[src/rtl/data_mem_resp_pkg.sv]
// rtl/data_mem_resp_pkg.sv - shared command encoding, FSM states and default width for the memory responder
package data_mem_resp_pkg;

   localparam int MC_MW      = 0;
   localparam int MC_MR      = 1;
   localparam int DATA_W_DEF = 16;

   typedef enum logic [1:0] {
      IDLE    = 2'd0,
      WAIT_ST = 2'd1,
      ACCESS  = 2'd2
   } state_t;

endpackage

[src/rtl/data_mem_array.sv]
// rtl/data_mem_array.sv - single-port DEPTH x DATA_W storage, synchronous write, registered read
module data_mem_array #(
   parameter int DATA_W = 16,
   parameter int ADDR_W = 8,
   parameter int DEPTH  = 200
) (
   input  logic              clk,
   input  logic              we,
   input  logic [ADDR_W-1:0] addr,
   input  logic [DATA_W-1:0] wdata,
   output logic [DATA_W-1:0] rdata
);

   logic [DATA_W-1:0] mem [DEPTH];

   // Contents deliberately survive reset; the caller only asserts we for in-range addresses.
   always_ff @(posedge clk) begin
      if (we) begin
         mem[addr] <= wdata;
      end
      rdata <= mem[addr];
   end

endmodule

[src/rtl/data_mem_resp.sv]
// rtl/data_mem_resp.sv - memory responder: request latch, wait-state FSM, ready/busy/err flags
module data_mem_resp
   import data_mem_resp_pkg::*;
#(
   parameter int DATA_W = DATA_W_DEF,
   parameter int ADDR_W = 8,
   parameter int DEPTH  = 200,
   parameter int WAIT   = 1
) (
   input  logic              clk,
   input  logic              rst,
   input  logic [1:0]        MC,
   input  logic [ADDR_W-1:0] addr,
   input  logic [DATA_W-1:0] WRdata,
   output logic [DATA_W-1:0] Mdata,
   output logic              ready,
   output logic              busy,
   output logic              err
);

   localparam logic [2:0] WAIT_LAST = 3'((WAIT == 0) ? 0 : WAIT - 1);

   state_t            state;
   logic [2:0]        wait_cnt;
   logic [ADDR_W-1:0] addr_q;
   logic [DATA_W-1:0] wdata_q;
   logic              write_q;
   logic [DATA_W-1:0] rdata;
   logic [ADDR_W-1:0] mem_addr;
   logic              in_range;
   logic              mem_we;

   // The array sees the live address while idle so its registered read is ready even when WAIT is 0.
   assign mem_addr = (state == IDLE) ? addr : addr_q;
   assign in_range = 32'(addr_q) < DEPTH;
   assign mem_we   = (state == ACCESS) && write_q && in_range && !rst;

   data_mem_array #(
      .DATA_W(DATA_W),
      .ADDR_W(ADDR_W),
      .DEPTH (DEPTH)
   ) u_array (
      .clk  (clk),
      .we   (mem_we),
      .addr (mem_addr),
      .wdata(wdata_q),
      .rdata(rdata)
   );

   always_ff @(posedge clk) begin
      ready <= 1'b0;
      err   <= 1'b0;
      if (rst) begin
         state    <= IDLE;
         wait_cnt <= '0;
         busy     <= 1'b0;
         Mdata    <= '0;
      end else begin
         case (state)
            IDLE: begin
               if (MC != 2'b00) begin
                  addr_q   <= addr;
                  wdata_q  <= WRdata;
                  write_q  <= MC[MC_MW];
                  err      <= MC[MC_MW] & MC[MC_MR];
                  busy     <= 1'b1;
                  wait_cnt <= '0;
                  state    <= (WAIT == 0) ? ACCESS : WAIT_ST;
               end
            end
            WAIT_ST: begin
               if (wait_cnt == WAIT_LAST) begin
                  wait_cnt <= '0;
                  state    <= ACCESS;
               end else begin
                  wait_cnt <= wait_cnt + 3'd1;
               end
            end
            ACCESS: begin
               if (!write_q) begin
                  Mdata <= in_range ? rdata : '0;
               end
               ready <= 1'b1;
               err   <= !in_range;
               busy  <= 1'b0;
               state <= IDLE;
            end
            default: state <= IDLE;
         endcase
      end
   end

endmodule

[config.mk]
export PLATFORM = asap7
export DESIGN_NAME = data_mem_resp
export DESIGN_NICKNAME = d
export VERILOG_FILES = /design/src/rtl/data_mem_resp_pkg.sv /design/src/rtl/data_mem_array.sv /design/src/rtl/data_mem_resp.sv
export SDC_FILE = /design/constraint.sdc
export NUM_CORES = 2
export LEC_CHECK = 0
export BUFFER_PORTS_ARGS = -buffer_cell BUFx4_ASAP7_75t_R
export CAP_MARGIN = 20
export CORE_MARGIN = 2.5
export CORE_UTILIZATION = 65
export CORNER = TC
export CTS_CLUSTER_DIAMETER = 30
export CTS_CLUSTER_SIZE = 28
export DETAILED_ROUTE_END_ITERATION = 8
export PLACE_DENSITY = 0.94
export REMOVE_ABC_BUFFERS = 1
export SLEW_MARGIN = 10
export SYNTH_ARGS = -nofsm -noshare
export SYNTH_HDL_FRONTEND = slang
export SYNTH_HIERARCHICAL = 1
export SYNTH_MINIMUM_KEEP_SIZE = 0
export SYNTH_SLANG_ARGS = --single-unit
[constraint.sdc]
# times in ps, capacitances in fF
create_clock -name clk -period 720 [get_ports clk]
set_input_delay 72 -clock clk [delete_from_list [all_inputs] [get_ports clk]]
set_output_delay 72 -clock clk [all_outputs]
set_load 10 [all_outputs]
* Yosys cells after proc, flatten, opt, wreduce, memory -nomap -nowiden
Memories as Yosys holds them, arrays and structs flattened. A register that Yosys moved wholly into a read port is not among the register bits.
Index checks and enable logic that the tools add are counted.
** Storage, ports and cells
- Register bits after elaboration :: 49
- Latch bits :: 0
- RAM bits :: 3200
- Memory bits (read-only) :: 0
- Bits of input ports :: 28
- Output and inout bits :: 19
- Word-level logic and storage cells :: 49
- Memories kept :: 1
** Memory list
- u_array.mem :: depth 200, width 16, rd ports 1, clocked after Yosys merged registers in 1, write ports 1, line data_mem_array.sv:14 : logic [DATA_W-1:0] mem [DEPTH];
** Operators by class
- Add/subtract/negate cells :: 1
- Multipliers :: 0
- Divide/modulo/power cells :: 0
- $lt $le $gt $ge :: 1
- Equal/unequal tests :: 4
- Shifts and indexed selects :: 0
- Multiplexer cells :: 15
- Bitwise gates (word level) :: 3
- Reduce and logical (&&, ||, !) cells :: 15
** Operators by type and width (count)
- $mux 16 :: 1
- $lt 8x8->1 const B :: 1
- $mux 8 :: 1
- $reduce_and 2->1 :: 4
- $mux 3 :: 2
- $pmux 3 s2 :: 1
- $reduce_bool 2->1 :: 3
- $mux 1 :: 5
- $mux 2 :: 2
- $pmux 1 s2 :: 2
- $pmux 2 s2 :: 1
- $add 3x1->3 const B :: 1
- $logic_and 1x1->1 :: 3
- $logic_not 3->1 :: 1
- $reduce_and 3->1 :: 1
- $eq 2x1->1 const B :: 1
- $eq 2x2->1 const B :: 1
- $logic_not 1->1 :: 2
- $logic_not 2->1 :: 1
- $ne 2x1->1 const B :: 1
- $ne 2x2->1 const B :: 1
- $not 1->1 :: 2
- $and 1x1->1 :: 1

* Longest topological paths before layout
- Depth after elaboration :: 6
- Mapped depth :: 16
- Mapped depth without buffers :: 10

* Cells and area by module
The synthesis kept the hierarchy.
** Modules (own cells, without submodules)
- data_mem_array :: times used 1, cells an instance 16970, area an instance 2141.015 µm², seq. area each 937.786 µm²
- data_mem_resp :: times used 1, cells an instance 243, area an instance 32.324 µm², seq. area each 14.288 µm²

* Worst setup path after synthesis
Ideal clock, no wire load.
- Path kind :: reg-to-reg
- Start point :: register state[1]
- End point :: register u_array.rdata[10], read port of u_array.mem
- Library setup time :: 5.6 ps
- Arrival :: 450.1 ps
- Data required time :: 714.4 ps
- Path slack :: 264.3 ps
- Stages on the path, launching flop included :: 16
- Buffers on the path :: 8
- Clock period less this slack :: 455.7 ps
- Path through :: DFFHQNx1 > BUFx6f > NAND2x1 > BUFx2 > OA21x2 > BUFx6f > BUFx12f > BUFx4f > BUFx4f > BUFx6f > BUFx3 > NAND2x1 > OA211x2 > OR3x1 > AO32x1 > OR2x2
** Between the ends
- Cells in the longest elaborated chain, start to end :: 2
** Ends and longest elaborated chain
- from (decl) :: line data_mem_resp.sv:23 : state_t state;
- from (signal assigned) :: line data_mem_resp.sv:68 : state <= (WAIT == 0) ? ACCESS : WAIT_ST;
- $logic_not 2->1 :: line data_mem_resp.sv:34 : assign mem_addr = (state == IDLE) ? addr : addr_q;
- $mux 8 :: line data_mem_resp.sv:34
- net mem_addr[1] :: line data_mem_resp.sv:29 : logic [ADDR_W-1:0] mem_addr;
- to (decl) :: line data_mem_array.sv:11 : output logic [DATA_W-1:0] rdata
The timed path passes the listed nets, and every way through them passes these cells.
A chain may end at the register's enable or synchronous reset.

* Worst setup path after layout
- Start point :: register state[1]
- End point :: register u_array.rdata[6], read port of u_array.mem
The elaborated chain is that of the path after synthesis.

==> impl_results.md <==
- Synthesized flop and latch total: 3265
- Maxcap violations: 0
- Crit Path Class: reg -> reg
- DRT antenna net count: 0
- Die Height: 62.8 um
- Failing checks: slew limit
- Storage element area: 952 um2
- DRC: 0
- CTS tree: built
- Total CTS buffers: 138
- Mapped Avg Cell Area: 0.126 um2
- Fin util: 0.654
- GP Congestion: 0.593
- Critical Path RT: 832 ps
- Relative slew slack: -0.0736
- Most common cell after layout, fill and taps aside: AO21x1
- Pre-CTS setup slack: 38.7 ps
- Power per cell area: 5350 mW/mm2
- Worst Hold Launch: WRdata[4]
- Iter 0 DRT Violations: 4965
- Slew at the pin with the worst max-slew slack: 344 ps
- Sequential fraction of the synthesis area: 0.438
- Async set-reset flop share out of synthesis: 0
- First-pass GRT wire length: 70600 um
- Via Count: 147363
- Vias/cell: 8.76
- Status: complete, but fails checks
- R2R setup slack: 17 ps
- Clk pin slew, worst setup/hold paths: 22 ps
- Crit end category: flip-flop
- Core area: 0.00332 mm2
- Clk buf depth: 4
- Root buffer cell: BUFx16f
- Setup Viol. Count Final: 0
- Fmax: 1.42 GHz
- Pleak: 2.00 uW
- Crit path max fanout: 117
- Layout fillers: 13804
- Minimum clock period: 703 ps
- Largest net degree at the start of global routing: 215
- Most frequent cells in the layout: 3420 x AO21x1, 3265 x DFFHQNx1, 3203 x NOR2x1, 1600 x INVx1, 1578 x NAND2x1
- Starting density of the core: 0.654
- Ratio of cells with drive above 1 in the final layout: 0.173
- Port Buffers: 46
- Multi-input gate area: 0.00102 mm2
- H-tree levels: 4
- Worst Setup Slack, final: 16.6 ps
- Yosys cell types: 37
- Final hold vios: 0
- Ys flop type: DFFHQNx1
- Period utilization: 0.977
- Yosys Warn Count: 33
- Final #Nets: 16205
- ANT cells: 0
- Hold WC Path Type: in -> reg
- Clock Skew: 15.1 ps
- Slew Viols, Final: 24
- Area growth syn-to-layout: -0.0524%
- Die X: 62.8 um
- Total gr overflow: 0
- Clk sink count: 3265
- Final HPWL DP: 28600 um
- Row cnt: 213
- Peak VDD IR: 3470 uV
- Hold path depth: 5
- Die area: 0.00395 mm2
- R2r endpoint: u_array/rdata[6]
- Tot GR Track Use: 0.137
- # IOs: 47
- WL final: 47400 um
- Vias in the first global route: 128638
- Critical Path AT: 815 ps
- Hold path endpoint: wdata_q[4]
- Worst R2R Path Depth: 12
- Drt pass-1 iters: 5
- Cells after Synth: 17213
- Post-synthesis cell area: 0.00217 mm2
- CP Launch Type: flip-flop
- Clock latency on the worst-skew pair: 125 ps
- Worst R2R Start: state[1]
- WL per Instance: 2.82 um
-- final cells by class --
type | instances | area share
multi-input combinational | 10650 | 0.468
sequential | 3265 | 0.438
inverter | 1619 | 0.0330
clock buffer | 144 | 0.0281
timing repair buffer | 503 | 0.0238
tap | 641 | 0.00860
clock inverter | 3 | 0.000389
-- critical path: stages, from the launching register on --
cell and delay (ps):
DFFHQNx1 88, NAND2x2 52, NAND2x1 15, OA21x2 40, BUFx3 42, BUFx10 38, BUFx24 62, OA211x2 88
OA33x2 43, AO21x1 35, AND4x1 28, AO22x1 28, OR3x1 28
-- sequential cells by signal, indices dropped and copies added, names as in the netlist --
signal / flops
u_array/mem: 3200
Mdata: 16
u_array/rdata: 16
wdata_q: 16
addr_q: 8
wait_cnt: 3
state: 2
busy: 1
err: 1
ready: 1
write_q: 1
-- metrics by stage --
step | cells | total power, uW | TNS [ps] | hold slack (ps) | cell area, um2
global route | 16825 | 11800 | -66.5 | 11.9 | 2170
floorplan | 15534 | 7620 | - | 61.1 | 2040
global placement | 16589 | 8090 | 0 | 64.6 | 2100
finish | 16825 | 11600 | 0 | 27.9 | 2170
detailed placement | 16589 | 8100 | 0 | 67.5 | 2100
CTS | 16819 | 11600 | 0 | 1.30 | 2170
-- kinds of logic (layout without fill, tap and decap cells) --
family	Yosys count	after routing	share of synthesized area
compound gates	5503	5503	0.255
simple gates	5147	5147	0.212
flops	3265	3265	0.438
buf+inv	3298	2269	0.0944
-- repair_timing --
| action | 4_1_cts | 5_1_grt |
|---|---|---|
| setup buffers | 0 | 4 |
| setup endpoints to repair | 0 | 16 |
| gates resized for setup | 0 | 2 |
| hold buffers | 83 | 0 |
| hold endpoints to repair | 43 | 0 |
-- synthesized netlist by cell type, types with 18 or more instances --
master / number / area share
NOR2x1: 3203 / 0.13
INVx1: 1617 / 0.033
NAND2x1: 1579 / 0.064
OR3x1: 18 / 0.00072
AO21x2: 18 / 0.00085
DFFHQNx1: 3265 / 0.44
AO21x1: 3420 / 0.14
BUFx6f: 41 / 0.0028
BUFx2: 1220 / 0.041
AND2x2: 28 / 0.0011
AND4x1: 69 / 0.0032
OA33x2: 384 / 0.026
BUFx4f: 71 / 0.0038
AND3x4: 80 / 0.0075
BUFx3: 343 / 0.014
OA211x2: 1552 / 0.083
AOI21x1: 30 / 0.0016
OR2x2: 20 / 0.00081
AND3x1: 125 / 0.0050
AO32x1: 25 / 0.0013
-- worst max path at each step --
stage	from	endpoint	slack, ps	cells after the start
floorplan	state[0]	u_array/rdata[11]	-6249	10
global placement	state[1]	u_array/rdata[4]	39	10
detailed placement	state[1]	u_array/rdata[4]	39	10
CTS	state[1]	u_array/rdata[4]	22	10
global route	state[1]	u_array/rdata[4]	-18	10
finish	state[1]	u_array/rdata[6]	17	12
-- where the power goes --
group	leakage [uW]	switching, uW	internal (uW)
Combinational	1.21	1460	931
Clock	0.100	1710	1940
Sequential	0.692	84.5	5490
-- metal layers --
metal  vias to the layer above  part of all wire  track usage  routed length [um]
M7                           -          0.000021            0                   1
M5                          34             0.026       0.0230                1240
M3                       12936              0.49        0.286               23100
M6                           2           0.00097            0                  46
M1                       55004                 -            -                   -
M2                       78568              0.30        0.314               14300
M4                         819              0.18       0.0410                8740
Power figures use the tool's default switching activity.
